**src/rtl/mips_multicycle_control.sv**
```systemverilog
// ---------------------------------------------------------------------------
// mips_multicycle_control
//   Main control FSM for the multicycle MIPS datapath. Steps each instruction
//   through fetch / decode / execute / memory / writeback. It drives the ALU
//   operation class, all datapath mux selects and all write enables. Memory
//   accesses (fetch, load, store) hold their state until mem_ready is seen.
//
// Ports
//   clk, rst          clock (rising edge), async active-high reset
//   opcode[5:0]       instr[31:26] from the IR, stable from DECODE onward
//   zero              ALU zero flag (used by BEQ)
//   mem_ready         memory finished the current read/write this cycle
//   alu_op[2:0]       000 add, 001 sub, 010 R-type funct decode
//   alu_src_a         0=PC, 1=reg A
//   alu_src_b[1:0]    00=reg B, 01=4, 10=sext imm, 11=sext imm<<2
//   pc_src[1:0]       00=ALU result, 01=ALUOut, 10=jump target
//   iord              memory address 0=PC, 1=ALUOut
//   mem_read/_write   memory request strobes
//   ir_write          IR load
//   reg_dst           0=rt, 1=rd
//   mem_to_reg        0=ALUOut, 1=MDR
//   reg_write         register file write enable
//   pc_en             PC load enable, branch condition already folded in
//   illegal_op        one-cycle pulse in DECODE on an unsupported opcode
//   state_o[3:0]      current state code (debug)
// ---------------------------------------------------------------------------
module mips_multicycle_control #(
    parameter logic [5:0] OP_RTYPE = 6'b000000,
    parameter logic [5:0] OP_LW    = 6'b100011,
    parameter logic [5:0] OP_SW    = 6'b101011,
    parameter logic [5:0] OP_BEQ   = 6'b000100,
    parameter logic [5:0] OP_ADDI  = 6'b001000,
    parameter logic [5:0] OP_J     = 6'b000010
) (
    input  logic       clk,
    input  logic       rst,
    input  logic [5:0] opcode,
    input  logic       zero,
    input  logic       mem_ready,
    output logic [2:0] alu_op,
    output logic       alu_src_a,
    output logic [1:0] alu_src_b,
    output logic [1:0] pc_src,
    output logic       iord,
    output logic       mem_read,
    output logic       mem_write,
    output logic       ir_write,
    output logic       reg_dst,
    output logic       mem_to_reg,
    output logic       reg_write,
    output logic       pc_en,
    output logic       illegal_op,
    output logic [3:0] state_o
);

    localparam logic [3:0] S_FETCH  = 4'd0;
    localparam logic [3:0] S_DECODE = 4'd1;
    localparam logic [3:0] S_MEMADR = 4'd2;
    localparam logic [3:0] S_MEMRD  = 4'd3;
    localparam logic [3:0] S_MEMWB  = 4'd4;
    localparam logic [3:0] S_MEMWR  = 4'd5;
    localparam logic [3:0] S_REXE   = 4'd6;
    localparam logic [3:0] S_RWB    = 4'd7;
    localparam logic [3:0] S_BEQ    = 4'd8;
    localparam logic [3:0] S_ADDIEX = 4'd9;
    localparam logic [3:0] S_ADDIWB = 4'd10;
    localparam logic [3:0] S_JMP    = 4'd11;

    localparam logic [2:0] ALU_ADD = 3'b000;
    localparam logic [2:0] ALU_SUB = 3'b001;
    localparam logic [2:0] ALU_R   = 3'b010;

    logic [3:0] r_state;
    logic [3:0] w_next;

    logic [2:0] w_alu_op;
    logic       w_alu_src_a;
    logic [1:0] w_alu_src_b;
    logic [1:0] w_pc_src;
    logic       w_iord;
    logic       w_mem_read;
    logic       w_mem_write;
    logic       w_ir_write;
    logic       w_reg_dst;
    logic       w_mem_to_reg;
    logic       w_reg_write;
    logic       w_pc_en;
    logic       w_illegal_op;

    always_ff @(posedge clk or posedge rst) begin
        if (rst) begin
            r_state <= S_FETCH;
        end else begin
            r_state <= w_next;
        end
    end

    // Next state and raw output decode. Everything defaults to 0 so that any
    // signal not named in a state stays inactive.
    always_comb begin
        w_next       = S_FETCH;
        w_alu_op     = ALU_ADD;
        w_alu_src_a  = 1'b0;
        w_alu_src_b  = 2'b00;
        w_pc_src     = 2'b00;
        w_iord       = 1'b0;
        w_mem_read   = 1'b0;
        w_mem_write  = 1'b0;
        w_ir_write   = 1'b0;
        w_reg_dst    = 1'b0;
        w_mem_to_reg = 1'b0;
        w_reg_write  = 1'b0;
        w_pc_en      = 1'b0;
        w_illegal_op = 1'b0;

        case (r_state)
            S_FETCH: begin
                // PC+4 is computed while the instruction is read; PC and IR
                // are only committed on the cycle memory delivers.
                w_mem_read  = 1'b1;
                w_alu_src_b = 2'b01;
                w_ir_write  = mem_ready;
                w_pc_en     = mem_ready;
                w_next      = mem_ready ? S_DECODE : S_FETCH;
            end
            S_DECODE: begin
                // Branch target precomputed into ALUOut for a possible BEQ.
                w_alu_src_b = 2'b11;
                if (opcode == OP_LW || opcode == OP_SW) begin
                    w_next = S_MEMADR;
                end else if (opcode == OP_RTYPE) begin
                    w_next = S_REXE;
                end else if (opcode == OP_BEQ) begin
                    w_next = S_BEQ;
                end else if (opcode == OP_ADDI) begin
                    w_next = S_ADDIEX;
                end else if (opcode == OP_J) begin
                    w_next = S_JMP;
                end else begin
                    w_illegal_op = 1'b1;
                    w_next       = S_FETCH;
                end
            end
            S_MEMADR: begin
                w_alu_src_a = 1'b1;
                w_alu_src_b = 2'b10;
                // Only LW/SW reach here, so anything not SW is a load.
                w_next      = (opcode == OP_SW) ? S_MEMWR : S_MEMRD;
            end
            S_MEMRD: begin
                w_iord     = 1'b1;
                w_mem_read = 1'b1;
                w_next     = mem_ready ? S_MEMWB : S_MEMRD;
            end
            S_MEMWB: begin
                w_mem_to_reg = 1'b1;
                w_reg_write  = 1'b1;
                w_next       = S_FETCH;
            end
            S_MEMWR: begin
                // Write strobe held for every wait cycle until acknowledged.
                w_iord      = 1'b1;
                w_mem_write = 1'b1;
                w_next      = mem_ready ? S_FETCH : S_MEMWR;
            end
            S_REXE: begin
                w_alu_src_a = 1'b1;
                w_alu_op    = ALU_R;
                w_next      = S_RWB;
            end
            S_RWB: begin
                w_reg_dst   = 1'b1;
                w_reg_write = 1'b1;
                w_next      = S_FETCH;
            end
            S_BEQ: begin
                w_alu_src_a = 1'b1;
                w_alu_op    = ALU_SUB;
                w_pc_src    = 2'b01;
                w_pc_en     = zero;
                w_next      = S_FETCH;
            end
            S_ADDIEX: begin
                w_alu_src_a = 1'b1;
                w_alu_src_b = 2'b10;
                w_next      = S_ADDIWB;
            end
            S_ADDIWB: begin
                w_reg_write = 1'b1;
                w_next      = S_FETCH;
            end
            S_JMP: begin
                w_pc_src = 2'b10;
                w_pc_en  = 1'b1;
                w_next   = S_FETCH;
            end
            default: begin
                // Unused codes 12-15: recover to FETCH with outputs idle.
                w_next = S_FETCH;
            end
        endcase
    end

    // Reset gates every output directly so that an access abandoned by a
    // mid-cycle reset cannot leak a strobe or write enable.
    assign alu_op     = rst ? 3'b000 : w_alu_op;
    assign alu_src_a  = rst ? 1'b0   : w_alu_src_a;
    assign alu_src_b  = rst ? 2'b00  : w_alu_src_b;
    assign pc_src     = rst ? 2'b00  : w_pc_src;
    assign iord       = rst ? 1'b0   : w_iord;
    assign mem_read   = rst ? 1'b0   : w_mem_read;
    assign mem_write  = rst ? 1'b0   : w_mem_write;
    assign ir_write   = rst ? 1'b0   : w_ir_write;
    assign reg_dst    = rst ? 1'b0   : w_reg_dst;
    assign mem_to_reg = rst ? 1'b0   : w_mem_to_reg;
    assign reg_write  = rst ? 1'b0   : w_reg_write;
    assign pc_en      = rst ? 1'b0   : w_pc_en;
    assign illegal_op = rst ? 1'b0   : w_illegal_op;
    assign state_o    = rst ? 4'd0   : r_state;

endmodule

```
**config.mk**
```make
export PLATFORM = ihp-sg13g2
export DESIGN_NAME = mips_multicycle_control
export DESIGN_NICKNAME = d
export VERILOG_FILES = /design/src/rtl/mips_multicycle_control.sv
export SDC_FILE = /design/constraint.sdc
export NUM_CORES = 1
export LEC_CHECK = 0
export ABC_CLOCK_PERIOD_IN_PS = 800
export BUFFER_PORTS_ARGS = -buffer_cell sg13g2_buf_2
export CAP_MARGIN = 0
export CORE_AREA = 30 30 93 96
export DETAILED_ROUTE_END_ITERATION = 8
export DIE_AREA = 0 0 123 126
export HOLD_SLACK_MARGIN = 0.05
export PLACE_DENSITY = 0.46
export SLEW_MARGIN = 0
export SYNTH_ARGS = -nofsm -noshare
export SYNTH_HDL_FRONTEND = slang
export SYNTH_SLANG_ARGS = --single-unit
export TNS_END_PERCENT = 10
```
**constraint.sdc**
```tcl
create_clock -name clk -period 0.8 [get_ports clk]
set_input_delay 0.04 -clock clk [delete_from_list [all_inputs] [get_ports clk]]
set_output_delay 0.04 -clock clk [all_outputs]
set_load 0.01 [all_outputs]
```
* Word level (Yosys, flattened, before mapping)
Cells that the tools add are included.
** Operators by class
- Equal/unequal tests :: 16
- Reduce and logical (&&, ||, !) cells :: 8
- Muxes and demuxes :: 42
** Operator list (count)
- 4-bit one-hot mux with 7 select lines :: 1
- 1-bit 2-to-1 mux :: 25
- 4-bit 2-to-1 mux :: 6
- 4-bit by 3-bit equality test with 1-bit output (second input constant) :: 4
- 4-bit equality test (second input constant) :: 4
- 6-bit equality test (second input constant) :: 2
- 3-bit 2-to-1 mux :: 4
- 4-bit by 2-bit equality test with 1-bit output (second input constant) :: 2
- 2-bit one-hot mux with 2 select lines :: 2
- 6-bit by 2-bit equality test with 1-bit output (second input constant) :: 1
- 6-bit by 3-bit equality test with 1-bit output (second input constant) :: 1
- 6-bit by 4-bit equality test with 1-bit output (second input constant) :: 1
- 6-bit logical NOT :: 1
- 2-bit one-hot mux with 3 select lines :: 1
- 2-bit OR reduction :: 3
- 4-bit by 1-bit equality test with 1-bit output (second input constant) :: 1
- 4-bit logical NOT :: 1
- 2-bit 2-to-1 mux :: 2
- 4-bit OR reduction :: 1
- 1-bit one-hot mux with 3 select lines :: 1
- 3-bit OR reduction :: 1
- 1-bit logical OR :: 1
** Storage, ports and cells
- Bits of input ports :: 10
- Logic and storage cells :: 67
- Output and inout port bits :: 21
- Flip-flop bits (word level) :: 4

* Longest topological paths before layout
Gate-level depths: netlist of run 1.
- Depth in word-level cells :: 8
- Mapped depth :: 5
- Mapped depth without buffers :: 4

* Worst setup path before layout of run 1
Ideal clock, no wire load.
- Path type :: register to output
- Start point :: register r_state[2]
- End point :: output pc_src[0]
- Cell stages (with the launch flop) :: 5
- Setup slack :: 0.040 ns
- Buffers on the path :: 2
- Arrival :: 0.720 ns
- Data required time :: 0.760 ns
- Path through :: dfrbpq_1 or2_1 buf_4 nor4_1 buf_1
** Between the ends
- Longest elaborated chain between the ends :: 3
- Elaborated cells on any way between the ends :: 4
- Classes of those cells :: 2 x eq/ne; 2 x mux
** RTL lines
- start, declared :: RTL line 73 : logic [3:0] r_state;
- start signal, assigned :: RTL line 94 : r_state <= w_next;
- 4-bit equality test :: RTL line 116 : case (r_state)
- 2-bit one-hot mux with 2 select lines * :: RTL line 116
- 2-bit 2-to-1 mux * :: RTL line 209 : assign pc_src = rst ? 2'b00 : w_pc_src;
- end, declared :: RTL line 43 : output logic [1:0] pc_src,
Every way passes the cells marked *; elsewhere a longest branch is shown, timed or not.

* Final worst setup path of run 1
- Start point :: register r_state[1]
- End point :: output reg_write
** Between the ends
- Longest elaborated chain between the ends :: 4
- Elaborated cells on any way between the ends :: 6
- Classes of those cells :: 3 x eq/ne; 2 x mux; 1 x reduce/logical
** RTL lines
- 4-bit equality test / 4-bit by 3-bit equality test with 1-bit output (equally long branches) :: RTL line 116
- 3-bit OR reduction (no line) *
- 1-bit 2-to-1 mux * :: RTL line 116
- 1-bit 2-to-1 mux * :: RTL line 216 : assign reg_write = rst ? 1'b0 : w_reg_write;
- end, declared :: RTL line 50 : output logic reg_write,
Marked as above.

==> results.md, run 1 <==
* Failing checks: negative setup slack
* Total power draw at approximately 1.7 mW
* Yosys reg bits at 4
* Number of buffers created by CTS at 3
* Worst-margin pin slew at 0.248 ns
* Top library cells by usage in the layout, fill and taps aside: sg13g2_buf_2, sg13g2_buf_1, sg13g2_nor2_1
* Number of unique standard cell types used by synthesis at 30
* Largest net degree at the start of global routing at 9
* DRT antenna net count at 0
* Standard-cell rows at 17
* Clock period minus worst slack at a little over 0.9 ns
* Biggest regs: r_state (4)
* Achievable clock frequency at 1080 MHz
* Kind of end point of the critical path: output pin
* Leakage dissipation at 152 nW
* Routed wire length at 3420 microns
* Worst vdd rail ir drop at 8.72 mV
* Slew Limit Fails at 0
* Total negative setup slack at -1.12 ns
* Clock tree from TritonCTS: built
* Final nets at approximately 160
* Number of hold-slack violations in the final timing report at 0
* Largest register FFs at 4
* CTS sink cnt at 4
* Max-fanout violation count at 0
* Worst skew pair latency at ~0.13 ns
* Antenna diode instance count at 0
* Number of antenna violations at the first check in global routing at 0
* Placed instance area at 0.00145 sq mm
* Setup-failing EPs final at 19
* Core Area at 0.00401 sq mm
* Vias per Instance at 5.50
* CTS Root Cell: sg13g2_buf_2
* Post-route worst setup slack at -0.125 ns
* Seq/Total Area, Yosys at 19.1%
* Routability-driven placement congestion ratio at 0.522
* Number of tap instances at 0
* Post-Layout Inst Area at 0.00166 sq mm
* Power per cell area at 1010 mW/mm^2
* Overflow after GRT at 0
* Multi-input logic area at 789 sq um
* Synthesized instance count at 89
* Number of DRC markers after the initial detailed-route iteration at 36
* Worst hold margin at 0.153 ns
* Post-Place Worst Slack at -0.0176 ns
* Synth top area cells: sg13g2_dfrbpq_1, sg13g2_nor3_1, sg13g2_nor2_1, sg13g2_a21oi_1, sg13g2_nand2_1
* Post-Syn Area per Cell at approximately 12 sq um
* Floorplan die area at 0.0155 sq mm
* Count of placed standard cells including taps at 135
* Most frequent standard cell in the layout excluding fill and tap cells: sg13g2_buf_2
* Clock-pin slew on the worst setup and hold paths at 0.03 ns
* Post-layout util at approximately two fifths
* CTS max path bufs at 2
* Cell type with the largest total area after synthesis: sg13g2_dfrbpq_1
* Vias in the first global route at 820
* Number of hold-repair buffers added at the cts stage at 0
* Max-cap violations at 0
* Final critical-path share of the clock period at 116%
* Share of layout cells above drive strength 1 at 42.8%
* Share of the synthesized area in the top cell type at between 10% and 20%
* Post-route non-filler standard cell count at 145
* Crit Path Max Fanout at 4
* Fill count at 283
* Wire length per cell after detailed routing at 23.6 microns
* Die Span X at 123 microns
* Overall via count from detail_route at roughly 800
* Number of design rule violations left after detail routing at 0
* Metal4 layer usage reported by global route at 0%
* Global-route wire length before repair at 5170 microns
* I/O pin count at 31
* Worst clock skew at 0.00383 ns
* GR Layer Usage Metal3 at 5.09%
* Synthesis-to-finish area growth at 62.3%
* Buffers added on ports at 29
* GR Metal2 Demand/Resource at 7.05%
* Total half-perimeter wirelength after legalization and detailed placement at approximately 2800 microns
* Critical path class: flip-flop to output pin
* Status: finished, violations left
* Register name with the most flops: r_state
* Synthesized netlist net count at 99
* Worst slew margin relative to its limit at 90.1%
* TritonRoute pass-1 iters at 4
* Count of synthesis-stage warnings from yosys at 1
* Global routing's busiest layer: Metal2
* Initial cell density of the core at 25.6%
* Synthesized cell area at 0.00103 sq mm
* Unrepaired setup endpoints after global routing: yes
* Worst hold path type: input pin to flip-flop
* Worst Path Arrival at 0.89 ns
* Data required, critical path at 0.76 ns
* Die height at 126 microns
* Critical path launch point type: flip-flop
* CTS HTree Levels at 1
* Register area at ~200 sq um
* Global-route usage over all layers at between 2 and 3%
==> cells in the mapped netlist <==
cell type and instances:
sg13g2_xnor2_1 2, sg13g2_nor2b_1 4, sg13g2_nand2_1 7, sg13g2_a22oi_1 4, sg13g2_buf_8 1, sg13g2_buf_4 1, sg13g2_a21oi_1 6, sg13g2_nor2b_2 1
sg13g2_o21ai_1 4, sg13g2_nand3b_1 1, sg13g2_a221oi_1 1, sg13g2_buf_1 3, sg13g2_tielo 1, sg13g2_or3_1 1, sg13g2_buf_2 2, sg13g2_or4_1 1
sg13g2_a21oi_2 1, sg13g2_nor4_1 4, sg13g2_nor2_1 12, sg13g2_and2_1 3, sg13g2_xor2_1 1, sg13g2_nor4_2 1, sg13g2_mux2_1 2, sg13g2_dfrbpq_1 4
sg13g2_nand2b_1 2, sg13g2_nor3_1 10, sg13g2_nand3_1 3, sg13g2_nand2b_2 1, sg13g2_or2_1 1, sg13g2_inv_1 4
==> report_power, final <==
| part | switching [mW] | internal [mW] |
|---|---|---|
| logic | 0.525 | 0.625 |
| registers | 0.0516 | 0.367 |
| clock network | 0.0459 | 0.0730 |
| total | 0.622 | 1.06 |
==> worst max-delay path, stage by stage (launching register included) <==
cell and delay [ns]:
sg13g2_dfrbpq_2 0.20, sg13g2_buf_8 0.08, sg13g2_nand2b_1 0.05, sg13g2_nand3_1 0.12, sg13g2_o21ai_1 0.12, sg13g2_and2_1 0.10, sg13g2_buf_2 0.09
==> kinds of logic (layout without fill, tap and decap cells) <==
| group | Yosys count | in the layout | synth area share [%] |
|---|---|---|---|
| other | 1 | 1 | 0.708 |
| AOI/OAI and AO/OA | 16 | 16 | 15.9 |
| buffers and inverters | 11 | 67 | 9.74 |
| DFF | 4 | 4 | 19.1 |
| xor gates and xnor gates | 3 | 3 | 4.25 |
| and+or+nand+nor | 52 | 52 | 46.7 |
| muxes | 2 | 2 | 3.54 |
==> layer usage <==
| metal | part of all wire [%] | routed length, microns |
|---|---|---|
| Metal4 | 0.79 | 27 |
| Metal2 | 50 | 1720 |
| Metal3 | 49 | 1670 |
| Metal5 | 0 | 0 |
==> layout make-up <==
class | instances | share of cell area [%]
clock buffers | 3 | 1.64
flip-flops and latches | 4 | 12.1
multi-input cells | 73 | 47.4
tie cells | 1 | 0.436
inverters | 4 | 1.42
repair buffers | 60 | 37.0
==> worst paths after layout <==
path                            start          to  slack (ns)  cells after the start
max                        r_state[1]   reg_write       -0.13                      6
min                         opcode[5]  r_state[0]        0.15                      4
max reg2reg                r_state[1]  r_state[0]       -0.11                      8
min reg2reg                r_state[3]  r_state[2]        0.46                      2
max in group asynchronous         rst  r_state[1]        0.53                      2
min in group asynchronous         rst  r_state[2]        0.25                      2
==> what timing repair did <==
item,in CTS,in global routing
resized for setup,14,8
pin swaps,3,3
setup endpoints to repair,20,21
setup buffers,5,2
(Power assumes the default switching activity.)
==> run 2, diff against run 1 <==
--- a/config.mk
+++ b/config.mk
@@ -11,8 +11,10 @@
 export CORE_AREA = 30 30 93 96
 export DETAILED_ROUTE_END_ITERATION = 8
 export DIE_AREA = 0 0 123 126
+export GPL_TIMING_DRIVEN = 0
 export HOLD_SLACK_MARGIN = 0.05
 export PLACE_DENSITY = 0.46
+export REMOVE_ABC_BUFFERS = 1
 export SLEW_MARGIN = 0
 export SYNTH_ARGS = -nofsm -noshare
 export SYNTH_HDL_FRONTEND = slang
==> run 2 against run 1 <==
Against the previous run: the run still ends with negative setup slack unresolved; first-iteration DRC count increased by 5.6%; final area decreased by 8.0%; sequential share of layout area increased by 1.0 points; global-route usage about the same; final cell count decreased by 9.0%; clock power about the same; routed wire length increased by 0.61%; non-clock buffer count decreased by 13; combinational power decreased by 6%; critical path depth unchanged; critical path type unchanged; largest cell class unchanged; highest routed layer unchanged.
==> results.md, run 2 (synthesized netlist as in run 1, its figures left out) <==
* TritonRoute pass-1 iters at 4 (unchanged)
* Biggest regs: r_state (4)
* Routability-driven placement congestion ratio at 0.514 (-1.4%)
* Largest register FFs at 4 (unchanged)
* CTS sink cnt at 4 (unchanged)
* Number of buffers created by CTS at 3 (unchanged)
* Post-route non-filler standard cell count at 132 (-9.0%)
* I/O pin count at 31 (unchanged)
* Post-Place Worst Slack at -0.343 ns (-0.325 ns)
* Core Area at 0.00401 sq mm (unchanged)
* Overflow after GRT at 0 (unchanged)
* Number of design rule violations left after detail routing at 0 (unchanged)
* Worst slew margin relative to its limit at 89.4% (-0.70 points)
* Wire length per cell after detailed routing at 26.1 microns (+11%)
* Die Span X at 123 microns (unchanged)
* Clock period minus worst slack at 0.944 ns (+0.0186 ns)
* Unrepaired setup endpoints after global routing: yes
* Top library cells by usage in the layout, fill and taps aside: sg13g2_buf_2, sg13g2_nor2_1, sg13g2_nor3_1, sg13g2_buf_1
* Register name with the most flops: r_state
* Worst clock skew at 0.00252 ns (-0.00132 ns)
* Buffers added on ports at 29 (unchanged)
* CTS HTree Levels at 1 (unchanged)
* Post-layout util at 38.2% (-3.3 points)
* Clock tree from TritonCTS: built
* Number of hold-repair buffers added at the cts stage at 0 (unchanged)
* Power per cell area at 1050 mW/mm^2 (+3.2%)
* Final critical-path share of the clock period at 118% (+2.3 points)
* Overall via count from detail_route at 732 (-8.3%)
* Die height at 126 microns (unchanged)
* Data required, critical path at 0.76 ns (about the same)
* Floorplan die area at 0.0155 sq mm (unchanged)
* Failing checks: negative setup slack
* Critical path launch point type: flip-flop
* Vias per Instance at 5.55 (+0.76%)
* Final nets at 144 (-8.3%)
* Achievable clock frequency at 1060 MHz (-2.0%)
* Total half-perimeter wirelength after legalization and detailed placement at 2720 microns (-4.4%)
* Multi-input logic area at 778 sq um (-1.4%)
* Clock-pin slew on the worst setup and hold paths at 0.03 ns (about the same)
* Most frequent standard cell in the layout excluding fill and tap cells: sg13g2_buf_2
* Global-route wire length before repair at 5240 microns (+1.4%)
* Synthesis-to-finish area growth at 49.4%
* Share of layout cells above drive strength 1 at 45.5% (+2.7 points)
* Number of tap instances at 0 (unchanged)
* DRT antenna net count at 0 (unchanged)
* Antenna diode instance count at 0 (unchanged)
* Status: finished, violations left
* Critical path class: flip-flop to output pin
* CTS Root Cell: sg13g2_buf_2
* Standard-cell rows at 17 (unchanged)
* Leakage dissipation at 160 nW (+5.2%)
* Number of DRC markers after the initial detailed-route iteration at 38 (+5.6%)
* Global-route usage over all layers at 3.02% (+0.045 points)
* Post-route worst setup slack at -0.144 ns (-0.0186 ns)
* Setup-failing EPs final at 20 (+1)
* Fill count at 288 (+1.8%)
* Worst skew pair latency at 0.13 ns (about the same)
* Routed wire length at 3440 microns (+0.61%)
* Kind of end point of the critical path: output pin
* Crit Path Max Fanout at 3 (-1)
* Max-fanout violation count at 0 (unchanged)
* Worst hold path type: input pin to flip-flop
* Largest net degree at the start of global routing at 9 (unchanged)
* Worst vdd rail ir drop at 8.40 mV (-3.7%)
* Register area at 201 sq um (unchanged)
* Number of antenna violations at the first check in global routing at 0 (unchanged)
* Count of placed standard cells including taps at 119 (-12%)
* CTS max path bufs at 2 (unchanged)
* Number of hold-slack violations in the final timing report at 0 (unchanged)
* Vias in the first global route at 844 (+2.9%)
* Worst-margin pin slew at 0.266 ns (+0.0177 ns)
* Worst Path Arrival at 0.90 ns (about the same)
* Max-cap violations at 0 (unchanged)
* Slew Limit Fails at 0 (unchanged)
* Initial cell density of the core at 25.6% (unchanged)
-- run 2: cell types whose count changed in the layout (fill, tap and decap cells not counted) --
cell,change
sg13g2_buf_1,-13
sg13g2_buf_4,+3
sg13g2_buf_8,-3
sg13g2_nand2_1,+1
sg13g2_nand2_2,-1
sg13g2_nor2_1,+1
sg13g2_nor2_2,-1
sg13g2_nor3_1,-1
sg13g2_nor3_2,+1
sg13g2_nor4_1,+1
sg13g2_nor4_2,-1
-- run 2: path summary, 6_finish.rpt --
kind / startpoint / end / slack, ns / cells after the start
worst max-delay path: r_state[1] / reg_write / -0.14 / 6
worst min-delay path: opcode[5] / r_state[0] / 0.16 / 4
worst max register to register: r_state[1] / r_state[2] / -0.10 / 6
worst min register to register: r_state[3] / r_state[2] / 0.39 / 2
max in group asynchronous: rst / r_state[3] / 0.51 / 2
min in group asynchronous: rst / r_state[1] / 0.26 / 2
-- run 2: timing repair --
action                                  4_1_cts  5_1_grt
cloned                                        0        0
setup buffers                                13        0
pin swaps                                     6        3
endpoints found under the setup margin       21       20
gates resized for setup                      21        9
-- run 2: area by class of cell --
cell class                 instances  area share (%)
sequential                         4            13.2
tie                                1           0.474
inverter                           4            1.54
multi-input combinational         73            50.8
clock buffer                       3            1.78
timing repair buffer              47            32.2
-- run 2: layer usage --
layer / routed length [microns] / track usage [%] / vias to the layer above
Metal1: - / - / 397
Metal2: 1960 / 7.44 / 328
Metal3: 1470 / 4.95 / 7
Metal4: 8 / 0 / 0
Metal5: 0 / 0 / -
-- run 2: where the power goes --
part	total [mW]	internal [mW]	switching, mW
Combinational	1.08	0.557	0.521
Clock	0.121	0.0730	0.0479
Sequential	0.402	0.366	0.0361
-- run 2: per-stage QoR --
stage / hold slack [ns] / setup TNS [ns] / area [sq um] / power, mW
global placement: 0.315 / -2.12 / 1210 / 1.13
global route: 0.178 / -2.95 / 1530 / 1.73
floorplan: 0.118 / -0.157 / 947 / 0.851
CTS: 0.169 / -1.93 / 1480 / 1.51
detailed placement: 0.315 / -2.16 / 1270 / 1.17
finish: 0.162 / -1.62 / 1530 / 1.60
-- run 2: critical path: stages (launching register included) --
cell and delay (ns):
sg13g2_dfrbpq_2 0.21, sg13g2_buf_8 0.08, sg13g2_nand2b_2 0.09, sg13g2_nand3_1 0.11, sg13g2_o21ai_1 0.10, sg13g2_and2_1 0.10, sg13g2_buf_2 0.08
==> run 3, diff against run 2 <==
--- a/config.mk
+++ b/config.mk
@@ -8,12 +8,14 @@
 export ABC_CLOCK_PERIOD_IN_PS = 800
 export BUFFER_PORTS_ARGS = -buffer_cell sg13g2_buf_2
 export CAP_MARGIN = 0
-export CORE_AREA = 30 30 93 96
+export CELL_PAD_IN_SITES_DETAIL_PLACEMENT = 2
+export CELL_PAD_IN_SITES_GLOBAL_PLACEMENT = 2
+export CORE_MARGIN = 30
+export CORE_UTILIZATION = 26
 export DETAILED_ROUTE_END_ITERATION = 8
-export DIE_AREA = 0 0 123 126
 export GPL_TIMING_DRIVEN = 0
 export HOLD_SLACK_MARGIN = 0.05
-export PLACE_DENSITY = 0.46
+export PLACE_DENSITY = 0.78
 export REMOVE_ABC_BUFFERS = 1
 export SLEW_MARGIN = 0
 export SYNTH_ARGS = -nofsm -noshare
==> run 3 against run 2 <==
Against the previous run: the flow still finishes with violations (negative setup slack); flip-flop and latch count unchanged; hold slack better by 0.014 ns; die area down 2.7%; combinational power about the same; clock power about the same; largest cell class unchanged; largest power group unchanged.
==> results.md, run 3 (synthesized netlist as in run 1, its figures left out) <==
* Status: finished, violations left
* Failing checks: negative setup slack
* Number of DRC markers after the initial detailed-route iteration at 73 (+92%)
* Slew Limit Fails at 0 (unchanged)
* I/O pin count at 31 (unchanged)
* Biggest regs: r_state (4)
* Die height at 123 microns (-2.5%)
* Achievable clock frequency at 981 MHz (-7.4%)
* Worst reg2reg path depth at 8 (+2)
* Max-fanout violation count at 0 (unchanged)
* Worst vdd rail ir drop at 8.74 mV (+4.0%)
* CTS HTree Levels at 1 (unchanged)
* Top library cells by usage in the layout, fill and taps aside: sg13g2_buf_2, sg13g2_buf_1, sg13g2_nor2_1
* Vias per Instance at 5.88 (+6.1%)
* Unrepaired setup endpoints after global routing: yes
* Largest net degree at the start of global routing at 9 (unchanged)
* Worst clock skew at 0.000846 ns (-0.00167 ns)
* Final critical-path share of the clock period at 127% (+9.4 points)
* Global-route usage over all layers at 3.64% (+0.62 points)
* Number of hold-slack violations in the final timing report at 0 (unchanged)
* Total negative setup slack at -2.27 ns (-0.647 ns)
* Post-Place Worst Slack at -0.228 ns (+0.115 ns)
* CTS Root Cell: sg13g2_buf_2
* Clock-pin slew on the worst setup and hold paths at 0.03 ns (about the same)
* TritonRoute pass-1 iters at 4 (unchanged)
* Total power draw at 1.63 mW (+1.7%)
* Post-route non-filler standard cell count at 135 (+2.3%)
* Overall via count from detail_route at 794 (+8.5%)
* Initial cell density of the core at 27.2% (+1.6 points)
* Worst slew margin relative to its limit at 88.1% (-1.3 points)
* Floorplan die area at 0.0151 sq mm (-2.7%)
* Register name with the most flops: r_state
* Number of tap instances at 0 (unchanged)
* Clock tree from TritonCTS: built
* Wire length per cell after detailed routing at 30.4 microns (+17%)
* Count of placed standard cells including taps at 119 (unchanged)
* Kind of end point of the critical path: output pin
* Overflow after GRT at 0 (unchanged)
* Buffers added on ports at 29 (unchanged)
* Metal4 layer usage reported by global route at 0% (unchanged)
* Routed wire length at 4110 microns (+19%)
* Number of cells on the worst hold path at 4 (unchanged)
* Vias in the first global route at 865 (+2.5%)
* Post-route worst setup slack at -0.219 ns (-0.0751 ns)
* Data required, critical path at 0.76 ns (about the same)
* Standard-cell rows at 16 (-1)
* Number of antenna violations at the first check in global routing at 0 (unchanged)
* Critical path class: flip-flop to output pin
* Core Area at 0.00377 sq mm (-5.9%)
* Setup-failing EPs final at 19 (-5.0%)
* Post-layout util at 41.2% (+3.0 points)
* Share of layout cells above drive strength 1 at 43.7% (-1.8 points)
* GR Layer Usage Metal3 at 5.52% (+0.57 points)
* Power per cell area at 1050 mW/mm^2 (+0.26%)
* Critical path launch point type: flip-flop
* Placed instance area at 0.00127 sq mm (unchanged)
* Crit Path Max Fanout at 7 (+4)
* Max-cap violations at 0 (unchanged)
* Global routing's busiest layer: Metal2
* Worst skew pair latency at 0.13 ns (about the same)
* Synthesis-to-finish area growth at 51.5%
* Number of buffers created by CTS at 3 (unchanged)
* Leakage dissipation at 143 nW (-11%)
* Routability-driven placement congestion ratio at 0.532 (+3.4%)
* Final nets at 147 (+2.1%)
* Number of design rule violations left after detail routing at 0 (unchanged)
* Antenna diode instance count at 0 (unchanged)
* Worst Path Arrival at 0.98 ns (+0.08 ns)
* GR Metal2 Demand/Resource at 9.50% (+2.1 points)
* Total half-perimeter wirelength after legalization and detailed placement at 3100 microns (+14%)
* Clock period minus worst slack at 1.02 ns (+0.0751 ns)
* CTS sink cnt at 4 (unchanged)
* Worst hold path type: input pin to flip-flop
* DRT antenna net count at 0 (unchanged)
* Most frequent standard cell in the layout excluding fill and tap cells: sg13g2_buf_2
* Worst-margin pin slew at 0.299 ns (+0.0336 ns)
* Worst hold margin at 0.176 ns (+0.0144 ns)
* Largest register FFs at 4 (unchanged)
* Die Span X at 123 microns (-0.17%)
* Global-route wire length before repair at 6200 microns (+18%)
* Post-Layout Inst Area at 0.00155 sq mm (+1.4%)
* CTS max path bufs at 2 (unchanged)
run 3: cell count changes in the layout (fill, tap and decap cells not counted), sizes merged:
cell,change
buf,+3
run 3: path summary, 6_finish.rpt:
| kind | end | slack (ns) | start |
|---|---|---|---|
| setup / recovery | reg_write | -0.22 | r_state[1] |
| hold / removal | r_state[0] | 0.18 | opcode[5] |
| min in group asynchronous | r_state[2] | 0.27 | rst |
| setup reg to reg | r_state[0] | -0.20 | r_state[1] |
| hold reg to reg | r_state[2] | 0.36 | r_state[3] |
| max in group asynchronous | r_state[1] | 0.51 | rst |
run 3: final cells by class:
type                       instances  area, sq um
clock buffer                       3         27.2
fill                             280         2220
inverter                           4         23.6
multi-input combinational         73          793
sequential                         4          201
tie                                1         7.26
timing repair buffer              50          501
run 3: report_power, final:
part	switching [mW]	total, mW	internal [mW]
clock network	0.0457	0.119	0.0730
logic	0.576	1.11	0.533
registers	0.0344	0.401	0.366
total	0.656	1.63	0.972
run 3: layer usage:
metal   wire, microns  vias to the layer above
Metal2           2340                      381
Metal1              -                      403
Metal3           1690                       10
Metal5              0                        -
Metal4             69                        0
run 3: critical path, cell delays in order, from the launching register on:
cell             delay, ns
sg13g2_dfrbpq_2       0.19
sg13g2_buf_4          0.10
sg13g2_nand2b_1       0.06
sg13g2_nand3_1        0.15
sg13g2_o21ai_1        0.14
sg13g2_and2_1         0.11
sg13g2_buf_2          0.08
run 3: repair_timing:
action,in CTS,in global routing
setup buffers,11,2
resized for setup,24,7
endpoints found under the setup margin,23,20
pin swaps,5,4
hold buffers,0,0
